**src/rtl/sync_fifo_flags.sv**
```systemverilog
// sync_fifo_flags: parametrised first-word-fall-through FIFO with fill level,
// programmable almost-full/almost-empty thresholds, synchronous flush and
// optional sticky overflow/underflow flags (built when SYNC_FIFO_ERR_FLAGS_EN
// is defined; otherwise both flags read 0 and err_clr is ignored).
module sync_fifo_flags #(
  parameter int DATA_WIDTH    = 8,
  parameter int ADDR_WIDTH    = 4,
  parameter int AFULL_THRESH  = (2**ADDR_WIDTH) - 2,
  parameter int AEMPTY_THRESH = 1
) (
  input  logic                  clk,
  input  logic                  rst,
  input  logic                  flush,
  input  logic                  wr_en,
  input  logic [DATA_WIDTH-1:0] din,
  input  logic                  rd_en,
  output logic [DATA_WIDTH-1:0] dout,
  output logic                  full,
  output logic                  empty,
  output logic                  almost_full,
  output logic                  almost_empty,
  output logic [ADDR_WIDTH:0]   level,
  input  logic                  err_clr,
  output logic                  overflow,
  output logic                  underflow
);

  localparam int DEPTH = 2**ADDR_WIDTH;
  localparam logic [ADDR_WIDTH:0]   DEPTH_LVL  = (ADDR_WIDTH+1)'(DEPTH);
  localparam logic [ADDR_WIDTH:0]   AFULL_LVL  = (ADDR_WIDTH+1)'(AFULL_THRESH);
  localparam logic [ADDR_WIDTH:0]   AEMPTY_LVL = (ADDR_WIDTH+1)'(AEMPTY_THRESH);
  localparam logic [ADDR_WIDTH:0]   LVL_ONE    = (ADDR_WIDTH+1)'(1);
  localparam logic [ADDR_WIDTH-1:0] PTR_ONE    = ADDR_WIDTH'(1);

  logic [DATA_WIDTH-1:0] mem [DEPTH];
  logic [ADDR_WIDTH-1:0] wr_ptr;
  logic [ADDR_WIDTH-1:0] rd_ptr;
  logic [ADDR_WIDTH:0]   level_q;
  logic                  wr_ok;
  logic                  rd_ok;

  // Flags come from the registered level, so a same-cycle read never makes
  // room for a write and a same-cycle write never feeds a read.
  assign full         = (level_q == DEPTH_LVL);
  assign empty        = (level_q == '0);
  assign almost_full  = (level_q >= AFULL_LVL);
  assign almost_empty = (level_q <= AEMPTY_LVL);
  assign level        = level_q;
  assign wr_ok        = wr_en & ~full;
  assign rd_ok        = rd_en & ~empty;
  assign dout         = empty ? '0 : mem[rd_ptr];

  // Pointer and occupancy tracking; reset beats flush, flush beats requests.
  always_ff @(posedge clk) begin
    if (rst || flush) begin
      wr_ptr  <= '0;
      rd_ptr  <= '0;
      level_q <= '0;
    end else begin
      if (wr_ok) wr_ptr <= wr_ptr + PTR_ONE;
      if (rd_ok) rd_ptr <= rd_ptr + PTR_ONE;
      case ({wr_ok, rd_ok})
        2'b10:   level_q <= level_q + LVL_ONE;
        2'b01:   level_q <= level_q - LVL_ONE;
        default: level_q <= level_q;
      endcase
    end
  end

  // Storage array has no reset; only accepted writes land in it.
  always_ff @(posedge clk) begin
    if (!rst && !flush && wr_ok) mem[wr_ptr] <= din;
  end

`ifdef SYNC_FIFO_ERR_FLAGS_EN
  logic ovf_evt;
  logic udf_evt;
  logic overflow_q;
  logic underflow_q;

  // A flushed cycle drops its requests silently, so it raises no events.
  assign ovf_evt   = wr_en & full  & ~flush;
  assign udf_evt   = rd_en & empty & ~flush;
  assign overflow  = overflow_q;
  assign underflow = underflow_q;

  // Sticky error flags; a new event in the clearing cycle wins over err_clr.
  always_ff @(posedge clk) begin
    if (rst) begin
      overflow_q  <= 1'b0;
      underflow_q <= 1'b0;
    end else begin
      if (err_clr) begin
        overflow_q  <= 1'b0;
        underflow_q <= 1'b0;
      end
      if (ovf_evt) overflow_q  <= 1'b1;
      if (udf_evt) underflow_q <= 1'b1;
    end
  end
`else
  logic unused_err_clr;

  assign unused_err_clr = err_clr;
  assign overflow       = 1'b0;
  assign underflow      = 1'b0;
`endif

endmodule

```
**config.mk**
```make
export PLATFORM = ihp-sg13g2
export DESIGN_NAME = sync_fifo_flags
export DESIGN_NICKNAME = d
export VERILOG_FILES = /design/src/rtl/sync_fifo_flags.sv
export SDC_FILE = /design/constraint.sdc
export NUM_CORES = 1
export LEC_CHECK = 0
export ABC_AREA = 1
export BUFFER_PORTS_ARGS = -buffer_cell sg13g2_buf_2
export CAP_MARGIN = 5
export CORE_UTILIZATION = 61
export CTS_CLUSTER_SIZE = 7
export DETAILED_ROUTE_END_ITERATION = 10
export GPL_ROUTABILITY_DRIVEN = 0
export GPL_TIMING_DRIVEN = 0
export PLACE_DENSITY = 0.82
export SYNTH_ARGS = -nofsm -noshare
export SYNTH_HDL_FRONTEND = slang
export SYNTH_SLANG_ARGS = --single-unit
```
**constraint.sdc**
```tcl
create_clock -name clk -period 1.5 [get_ports clk]
set_input_delay 0.075 -clock clk [delete_from_list [all_inputs] [get_ports clk]]
set_output_delay 0.075 -clock clk [all_outputs]
set_load 0.02 [all_outputs]
```
* Word level (Yosys, flattened, before mapping)
Memory sizes are Yosys's and may differ from the RTL's. A register that Yosys moved wholly into a read port is not among the register bits.
Cells that the tools add are included.
** Operators by class
- $add $sub $neg :: 4
- $mul :: 0
- Div/mod/pow operators :: 0
- Magnitude comparators :: 2
- Equal/unequal tests :: 3
- Shifts and indexed selects :: 0
- Muxes and demuxes :: 6
- Bitwise operators :: 4
- Reductions and logical operators :: 7
** Operators by type and width (count)
- one-hot mux 5 bit (2 select lines) :: 1
- adder 4 x 1 -> 4 bit, second input constant :: 2
- two-way mux 4 bit :: 2
- two-way mux 8 bit :: 1
- adder 5 x 1 -> 5 bit, second input constant :: 1
- == test 5 bit, second input constant :: 1
- greater-or-equal comparator 5 x 4 -> 1 bit, second input constant :: 1
- <= comparator 5 x 1 -> 1 bit, second input constant :: 1
- zero test 5 bit :: 1
- subtractor 5 x 1 -> 5 bit, second input constant :: 1
- bitwise AND 1 bit :: 2
- == test 2 x 1 -> 1 bit, second input constant :: 1
- == test 2 bit, second input constant :: 1
- logical AND 1 bit :: 2
- zero test 1 bit :: 2
- two-way mux 1 bit :: 2
- inverter 1 bit :: 2
- nonzero test 2 bit :: 1
- logical OR 1 bit :: 1
** Word-level totals
- Flip-flop bits (word level) :: 13
- Latch bits :: 0
- Bits in writable memories :: 128
- ROM bits :: 0
- Bits of input ports :: 14
- Output and inout port bits :: 19
- Word-level logic and storage cells :: 30
- Memories kept :: 1
** Memories
- mem :: depth 16, bits a word 8, rd ports 1, clocked after Yosys merged registers in 1, write ports 1, line 35 : logic [DATA_WIDTH-1:0] mem [DEPTH];

* Longest topological paths before layout
Gate-level depths: netlist of run 1.
- Depth after elaboration :: 6
- Mapped depth :: 10
- Depth with buffers taken out :: 9

* Least setup slack after synthesis of run 1
Ideal clock, no wire load.
- Kind :: register to register
- Start :: register level_q[1] (netlist: level[1])
- End :: memory mem[0][0]
- Setup time :: 0.118 ns
- Data arrival time :: 1.109 ns
- Data required time :: 1.382 ns
- Path slack :: 0.272 ns
- Stages on the path, launching flop included :: 11
- Path buffers :: 2
- Period minus slack after synthesis :: 1.228 ns
- Path through :: dfrbpq_1 > nor2_2 > nand3_1 > nand2_2 > inv_1 > nand2_1 > nor3_1 > buf_4 > buf_4 > nand3_1 > nand2_1
** On the way
- Cells in the longest elaborated chain, start to end :: 6
** RTL lines
- start: declaration :: line 38 : logic [ADDR_WIDTH:0] level_q;
- start signal: assignment :: line 63 : 2'b10: level_q <= level_q + LVL_ONE;
- start signal: assignment :: line 64 : 2'b01: level_q <= level_q - LVL_ONE;
- start signal: assignment :: line 65 : default: level_q <= level_q;
- == test 5 bit :: line 44 : assign full = (level_q == DEPTH_LVL);
- inverter 1 bit :: line 49 : assign wr_ok = wr_en & ~full;
- bitwise AND 1 bit :: line 49
- logical AND 1 bit :: line 72 : if (!rst && !flush && wr_ok) mem[wr_ptr] <= din;
- two-way mux 1 bit :: line 72
- two-way mux 1 bit (implied by the code) :: line 72
- end: declaration :: line 35
Every way passes these cells.

==> impl_metrics.py, run 1 <==
metrics = {
    "layout": {
        "final_util": 0.847,
        "drive_gt1_frac": 0.174,
        "fill_cells": 726,
        "antenna_cells": 0,
        "register_area_um2": 7120,
        "multi_input_area_um2": 5560,
        "final_nets": 1274,
        "area_growth_syn_to_layout_pct": 36.7,
        "fin_cells": 1273,
    },
    "global_routing": {
        "antenna_found_initial": 0,
        "grt_pass1_vias": 7409,
        "grt_use_total": 0.146,
        "grt_max_degree": 17,
        "overflow": 0,
        "grt_pass1_wl_um": 54300,
    },
    "outcome": {
        "outcome": "finished with violations",
        "violations": "max-fanout violations, negative setup slack",
    },
    "setup_path": {
        "cp.required_ns": 1.42,
        "crit_type": "reg2out",
        "cp-start-kind": "register",
        "cp_max_fo": 8,
        "critPathCaptureType": "output port",
        "reg2reg_slack_ns": 0.06,
        "cp.arrival_ns": 1.58,
    },
    "logic_synthesis": {
        "synth_seq_area_share": 0.524,
        "synth_area_leaders": "dfrbpq_1 (52%), nand2_1 (13%), nand3_1 (10%)",
        "synth_seq_cells": 145,
        "ys_types": 26,
        "ys_warn_count": 1,
        "synth_ff_type": "dfrbpq_1",
        "syn_area_per_cell_um2": 14.6,
        "synth_area_um2": 13600,
        "synth_cells": 928,
        "synth_top_area_share": 0.524,
        "yosys.area.top_type": "dfrbpq_1",
    },
    "sta": {
        "period_needed_ns": 1.65,
        "slew_viol_final": 0,
        "setup_viol": 8,
        "hold_violations": 0,
        "totalNegativeSetupSlack_ns": -0.947,
        "fanout_violations": 1,
        "skew_ns": 0.00762,
        "tightest_slew_ns": 0.419,
        "timing.fmax_mhz": 606,
        "fin_crit_sh": 1.10,
        "rsz0062_at_grt": "true",
        "setup_slack_ns": -0.151,
        "relSlewSlack": 0.833,
    },
    "routing": {
        "drc": 0,
        "wl_metal3_um": 15700,
        "wl_per_cell_um": 30.3,
        "vias": 8067,
        "first_pass_iters": 4,
        "metal4_length_um": 5530,
        "dr.first_iter.drc_count": 900,
        "finalWirelength_um": 38600,
        "route.antenna.remaining_nets": 0,
        "viasPerCell": 6.34,
        "metal2Wirelength_um": 16900,
    },
    "die": {
        "fp.coreArea_um2": 21900,
        "n_tap_cell": 0,
        "die_w_um": 184,
        "die_area_um2": 33900,
        "pin_count": 33,
        "num_rows": 39,
        "die_h_um": 184,
        "initial_core_util": 0.620,
    },
    "clocking": {
        "clockBufferDepth": 3,
        "htreeDepth": 5,
        "cts_tree": "built",
        "clock_sink_count": 145,
        "cts.clk_slew.worst_paths_ns": 0.03,
        "cts_root_buf": "buf_8",
        "clock_latency_ns": 0.37,
        "numCtsBuffers": 49,
    },
    "pwr": {
        "power_frac_seq": 0.511,
        "combinationalPowerShare": 0.053,
        "p_sw_w": 0.00185,
        "p_sw_frac": 0.174,
        "ir_drop_v": 0.0119,
        "power.internal_w": 0.00880,
        "clkPwrFrac": 0.436,
        "powerDensity_nw_per_um2": 575,
        "p_leak_nw": 379,
    },
    "placement": {
        "portBuffers": 29,
        "dp_hpwl_um": 25100,
        "dpl_worst_slack_ns": -0.381,
        "placed_cells": 1162,
    },
    "job": {
        "cap_violations": 0,
    },
    "min_path": {
        "hold_class": "in2reg",
    },
}
## through the flow
stage / hold WS, ns / instance area [µm²] / power [W]
floorplan: 0.182 / 14600 / 0.00573
detailed placement: 0.276 / 15300 / 0.00589
CTS: 0.00635 / 18100 / 0.0105
finish: 0.0190 / 18500 / 0.0106
global placement: 0.273 / 14900 / 0.00586
global route: 0.0195 / 18500 / 0.0109
## routing by layer
layer   GRT usage  vias to the layer above  share of wire
Metal1          -                     3680              -
Metal4     0.0260                       48           0.14
Metal5    0.00105                        -          0.011
Metal3      0.219                      718           0.41
Metal2      0.358                     3621           0.44
## repair_timing
| action | CTS | global route |
|---|---|---|
| endpoints found under the hold margin | 31 | 0 |
| pin swaps | 28 | 20 |
| gates resized for setup | 156 | 25 |
| hold buffers | 9 | 0 |
| gates cloned | 0 | 0 |
| setup endpoints to repair | 129 | 106 |
| setup buffers | 13 | 30 |
## sequential cells by signal, indices dropped and copies added, names as in the netlist, named ones only
name    count
mem       128
wr_ptr      4
rd_ptr      4
level       5
## kinds of logic after synthesis
family / synth area share
other cells: 0.00107
simple gates: 0.288
xor+xnor: 0.00214
buf+inv: 0.0755
flops: 0.524
compound gates: 0.109
## cells in the mapped netlist (6+ instances only)
library cell	instances
a21oi_1	67
buf_1	45
buf_4	16
dfrbpq_1	145
inv_1	78
nand2_1	246
nand2_2	18
nand2b_1	20
nand3_1	151
nor2_1	12
nor2_2	6
nor3_1	10
o21ai_1	90
## worst paths after layout
check             from         to  cells after the start
max           register    dout[0]                     11
min              flush   level[4]                      4
max reg2reg   level[1]  mem[3][7]                     11
min reg2reg  mem[8][3]  mem[8][3]                      2
## placed cells by master, fill, tap and decap left out, types with 3 or more instances in the layout
cell / instances
a21oi_1: 47
buf_1: 84
nand2_2: 22
nand2_1: 242
dlygate4sd3_1: 9
tiehi: 145
nand3_1: 151
buf_16: 29
inv_1: 88
nand2b_1: 20
nor2_1: 12
nor3_1: 7
buf_2: 41
o21ai_1: 90
and2_1: 4
buf_8: 64
inv_2: 4
nor2b_1: 5
dfrbpq_2: 8
a21o_1: 4
dfrbpq_1: 137
nor2_2: 6
nor3_2: 3
a21oi_2: 20
buf_4: 21
## power groups by stage
| stage | combinational, W | sequential, W | clock (W) |
|---|---|---|---|
| 4_1_cts | 0.000495 | 0.00543 | 0.00461 |
| 6_report | 0.000560 | 0.00544 | 0.00465 |
| 3_3_place_gp | 0.000389 | 0.00547 | 0 |
| 5_1_grt | 0.000605 | 0.00545 | 0.00482 |
| 2_1_floorplan | 0.000268 | 0.00547 | 0 |
| 3_5_place_dp | 0.000416 | 0.00547 | 0 |
## critical path, stage by stage, from the launching register on
cell and delay, ns:
dfrbpq_2 0.22, inv_4 0.04, buf_16 0.08, buf_2 0.09
buf_8 0.09, buf_16 0.08, a21oi_1 0.08, o21ai_1 0.09
nand3_1 0.08, nand3_1 0.14, a21oi_2 0.12, buf_8 0.10
## cell type report
class / count / share of cell area
Buffer: 59 / 0.0426
Clock buffer: 49 / 0.0812
Clock inverter: 15 / 0.00441
Inverter: 79 / 0.0242
Multi-Input combinational cell: 639 / 0.300
Sequential cell: 145 / 0.384
Tie cell: 147 / 0.0576
Timing Repair Buffer: 140 / 0.106
Note: power is estimated with default switching activity, not from simulation.
==> inputs of run 2 (changes only) <==
--- a/config.mk
+++ b/config.mk
@@ -8,12 +8,11 @@
 export ABC_AREA = 1
 export BUFFER_PORTS_ARGS = -buffer_cell sg13g2_buf_2
 export CAP_MARGIN = 5
-export CORE_UTILIZATION = 61
-export CTS_CLUSTER_SIZE = 7
+export CORE_UTILIZATION = 56
 export DETAILED_ROUTE_END_ITERATION = 10
 export GPL_ROUTABILITY_DRIVEN = 0
 export GPL_TIMING_DRIVEN = 0
-export PLACE_DENSITY = 0.82
+export PLACE_DENSITY = 0.76
 export SYNTH_ARGS = -nofsm -noshare
 export SYNTH_HDL_FRONTEND = slang
 export SYNTH_SLANG_ARGS = --single-unit
==> impl_metrics.py, run 2 (synthesis results as in run 1) <==
metrics = {
    "die": {
        "fp.coreArea_um2": 23400,
        "n_tap_cell": 0,
        "num_rows": 40,
        "pin_count": 33,
        "die_w_um": 191,
        "die_h_um": 191,
        "die_area_um2": 36300,
        "initial_core_util": 0.578,
    },
    "job": {
        "cap_violations": 0,
    },
    "routing": {
        "vias": 7506,
        "wl_metal3_um": 15500,
        "wl_per_cell_um": 27.6,
        "viasPerCell": 5.89,
        "metal2Wirelength_um": 16400,
        "finalWirelength_um": 35200,
        "metal4_length_um": 3080,
        "drc": 0,
        "route.antenna.remaining_nets": 0,
        "dr.first_iter.drc_count": 624,
        "top_layer_used": "Metal5",
        "first_pass_iters": 4,
    },
    "setup_path": {
        "slowest_delay_ns": 0.24,
        "cp.required_ns": 1.42,
        "cp-start-kind": "register",
        "cp_max_fo": 8,
        "cp.arrival_ns": 1.58,
        "crit_family": "buffers and inverters",
        "reg2reg_from": "level[2]",
        "crit_type": "reg2out",
        "critPathBufInv": 3,
        "critPathCaptureType": "output port",
        "path_cells": "buf_2, buf_4, a21oi_1, o21ai_1, a21oi_1, nand3b_1, a21oi_2, buf_2",
        "slowest_stage": "dfrbpq_2",
    },
    "pwr": {
        "powerDensity_nw_per_um2": 574,
        "p_leak_nw": 460,
        "ir_drop_v": 0.0194,
    },
    "layout": {
        "largest_register_ffs": 128,
        "final_nets": 1275,
        "mostFrequentLayoutCells": "nand2_1 (242), nand3_1 (151), tiehi (145), dfrbpq_1 (137), o21ai_1 (90)",
        "drive_gt1_frac": 0.167,
        "top_register": "mem",
        "fin_cells": 1274,
        "antenna_cells": 0,
        "area_growth_syn_to_layout_pct": 36.1,
        "layout_commonest_cell": "nand2_1",
        "final_util": 0.787,
    },
    "min_path": {
        "hold_class": "in2reg",
        "min_from": "flush",
    },
    "sta": {
        "fanout_violations": 1,
        "setup_viol": 8,
        "slew_viol_final": 0,
        "setup_slack_ns": -0.152,
        "timing.fmax_mhz": 605,
        "skew_ns": 0.00516,
        "fin_crit_sh": 1.10,
        "rsz0062_at_grt": "true",
        "relSlewSlack": 0.877,
        "period_needed_ns": 1.65,
        "holdWs_ns": 0.126,
        "hold_violations": 0,
        "tightest_slew_ns": 0.307,
    },
    "global_routing": {
        "grt_pass1_wl_um": 51600,
        "grt_pass1_vias": 7156,
        "antenna_found_initial": 0,
        "grt_max_degree": 17,
        "overflow": 0,
        "grt_use_total": 0.129,
    },
    "clocking": {
        "clockBufferDepth": 3,
        "cts_root_buf": "buf_8",
        "clock_latency_ns": 0.38,
        "clock_sink_count": 145,
        "htreeDepth": 5,
        "numCtsBuffers": 49,
        "cts.clk_slew.worst_paths_ns": 0.03,
        "cts_tree": "built",
    },
    "placement": {
        "portBuffers": 29,
        "dp_hpwl_um": 25200,
        "dpl_worst_slack_ns": -0.465,
        "placed_cells": 1162,
    },
    "outcome": {
        "outcome": "finished with violations",
        "violations": "max-fanout violations, negative setup slack",
    },
}
-- run 2: path summary, 6_finish.rpt --
kind | end | slack, ns | cells past startpoint
max | dout[0] | -0.15 | 8
min | mem[8][0] | 0.13 | 7
max reg2reg | mem[6][0] | 0.02 | 14
min reg2reg | mem[12][4] | 0.28 | 2
-- run 2: cell type report --
class | count | area, µm²
multi-input cells | 639 | 5510
clock buffers | 49 | 1500
repair buffers | 141 | 1930
inverters | 79 | 450
clock inverters | 15 | 81.6
plain buffers | 59 | 791
flip-flops and latches | 145 | 7120
fillers | 956 | 4990
tie cells | 147 | 1070
-- run 2: power by group --
group	internal [W]	switching (W)
logic	0.000208	0.000326
registers	0.00539	0.0000444
clock network	0.00319	0.00143
-- run 2: worst min-delay path, stage by stage --
cell,delay [ns]
buf_2,0.05
nor2_1,0.05
nand2_2,0.06
nor3_2,0.05
buf_8,0.08
nand3_1,0.04
nand2_1,0.05
-- run 2: timing repair --
| item | CTS | global route |
|---|---|---|
| endpoints found under the hold margin | 30 | 0 |
| cloned | 0 | 0 |
| setup buffers | 19 | 23 |
| gates resized for setup | 128 | 45 |
| pin swaps | 16 | 20 |
| hold buffers | 11 | 0 |
| setup endpoints to repair | 129 | 116 |
-- run 2: metal layers --
metal / GRT usage / up-vias
Metal5: 0.00155 / -
Metal4: 0.0138 / 21
Metal3: 0.203 / 418
Metal2: 0.312 / 3374
Metal1: - / 3693
-- run 2: per-stage QoR --
stage          TNS [ns]  instance area [µm²]  total power [W]
6_report         -0.870                18400           0.0106
2_1_floorplan         0                14600          0.00573
3_3_place_gp     -0.535                14900          0.00586
5_1_grt           -4.92                18400           0.0108
3_5_place_dp     -32.83                15300          0.00589
4_1_cts          -0.659                18000           0.0105
==> inputs of run 3 (changes only) <==
==> constraint.sdc (replaced) <==
create_clock -name clk -period 1.5 [get_ports clk]
set_input_delay 0.075 -clock clk [delete_from_list [all_inputs] [get_ports clk]]
set_output_delay 0.075 -clock clk [all_outputs]
set_load 0.005 [all_outputs]
==> impl_metrics.py, run 3 (synthesis results as in run 1) <==
metrics = {
    "min_path": {
        "hold_class": "in2reg",
        "min_from": "flush",
    },
    "routing": {
        "dr.first_iter.drc_count": 567,
        "first_pass_iters": 7,
        "drc": 0,
        "route.antenna.remaining_nets": 0,
        "metal4_length_um": 3650,
        "wl_metal3_um": 15500,
        "finalWirelength_um": 35200,
        "viasPerCell": 5.89,
        "wl_per_cell_um": 27.6,
        "vias": 7498,
        "metal2Wirelength_um": 15900,
    },
    "sta": {
        "rsz0062_at_grt": "true",
        "totalNegativeSetupSlack_ns": -0.646,
        "hold_violations": 0,
        "setup_viol": 8,
        "tightest_slew_ns": 0.288,
        "setup_slack_ns": -0.155,
        "skew_ns": 0.00428,
        "period_needed_ns": 1.65,
        "timing.fmax_mhz": 604,
        "fin_crit_sh": 1.10,
        "relSlewSlack": 0.885,
        "fanout_violations": 1,
        "slew_viol_final": 0,
    },
    "setup_path": {
        "path_cells": "buf_2, buf_4, a21oi_1, o21ai_1, a21oi_1, nand3b_1, a21oi_2, buf_2",
        "crit_family": "buffers and inverters",
        "cp_max_fo": 8,
        "critPathCaptureType": "output port",
        "slowest_stage": "dfrbpq_2",
        "slowest_delay_ns": 0.25,
        "cp.arrival_ns": 1.58,
        "critPathBufInv": 3,
        "reg2reg_from": "level[2]",
        "cp-start-kind": "register",
        "cp.required_ns": 1.42,
        "crit_type": "reg2out",
    },
    "pwr": {
        "powerDensity_nw_per_um2": 578,
        "p_leak_nw": 466,
        "total_power_w": 0.0106,
        "ir_drop_v": 0.0196,
    },
    "placement": {
        "portBuffers": 29,
        "dpl_worst_slack_ns": -0.465,
        "dp_hpwl_um": 25200,
    },
    "layout": {
        "area_growth_syn_to_layout_pct": 34.6,
        "final_nets": 1274,
        "largest_register_ffs": 128,
        "antenna_cells": 0,
        "drive_gt1_frac": 0.170,
        "mostFrequentLayoutCells": "nand2_1 (242), nand3_1 (151), tiehi (145), dfrbpq_1 (137), o21ai_1 (90)",
        "layout_commonest_cell": "nand2_1",
        "top_register": "mem",
    },
    "die": {
        "initial_core_util": 0.578,
        "n_tap_cell": 0,
        "pin_count": 33,
        "die_h_um": 191,
        "die_w_um": 191,
        "die_area_um2": 36300,
        "num_rows": 40,
        "fp.coreArea_um2": 23400,
    },
    "clocking": {
        "cts_root_buf": "buf_8",
        "clock_latency_ns": 0.38,
        "clock_sink_count": 145,
        "clockBufferDepth": 3,
        "htreeDepth": 5,
        "numCtsBuffers": 49,
        "cts.clk_slew.worst_paths_ns": 0.03,
        "cts_tree": "built",
    },
    "global_routing": {
        "grt_max_degree": 17,
        "grt_use_total": 0.130,
        "antenna_found_initial": 0,
        "overflow": 0,
        "grt_pass1_wl_um": 51600,
        "grt_pass1_vias": 7170,
    },
    "outcome": {
        "outcome": "finished with violations",
        "violations": "max-fanout violations, negative setup slack",
    },
    "job": {
        "cap_violations": 0,
    },
}
[run 3: cell types whose count changed in the layout (fill, tap and decap cells not counted), sizes merged]
cell,change
buf,-1
[run 3: repair_timing]
action / 4_1_cts / 5_1_grt
cloned: 0 / 0
gates resized for setup: 137 / 28
hold buffers: 11 / 0
pin swaps: 16 / 18
hold endpoints to repair: 30 / 0
setup buffers: 20 / 21
endpoints found under the setup margin: 129 / 112
[run 3: power by group]
group	switching, W	total (W)	internal, W
registers	0.0000431	0.00544	0.00539
logic	0.000306	0.000495	0.000189
clock network	0.00143	0.00462	0.00319
[run 3: per-layer routing]
layer	vias to the layer above	share of wire	global-route usage
Metal4	21	0.10	0.0138
Metal5	-	0.0044	0.00116
Metal2	3352	0.45	0.312
Metal3	449	0.44	0.204
Metal1	3676	-	-
[run 3: worst paths after layout]
kind | slack [ns] | depth (start not counted) | end
min reg2reg | 0.28 | 2 | mem[12][4]
min | 0.12 | 7 | mem[9][0]
max reg2reg | 0.02 | 12 | mem[3][3]
max | -0.15 | 8 | dout[0]
[run 3: final cells by class]
cell class	instances	area, µm²
Multi-Input combinational cell	639	5520
Buffer	59	767
Timing Repair Buffer	140	1740
Tie cell	147	1070
Clock inverter	15	81.6
Inverter	79	450
Fill cell	969	5190
Clock buffer	49	1500
Sequential cell	145	7120
[run 3: worst reg2reg max path, stage delays in order (launching register included)]
cell	delay [ns]
dfrbpq_2	0.21
nor2_2	0.05
nand3_1	0.06
nand2_2	0.10
buf_2	0.11
nor2_2	0.09
nand2_2	0.09
nor2_2	0.14
buf_2	0.13
nand2_2	0.06
buf_4	0.10
buf_8	0.09
o21ai_1	0.11
[run 3: metrics by stage]
stage                      util  instances  hold slack, ns  cell area, µm²
after floorplan               -       1073           0.182           14600
after global placement    0.634       1102           0.273           14900
after detailed placement  0.653       1162           0.278           15300
after CTS                 0.766       1253          0.0927           18000
after global routing      0.778       1273           0.110           18200
final                     0.778       1273           0.119           18200
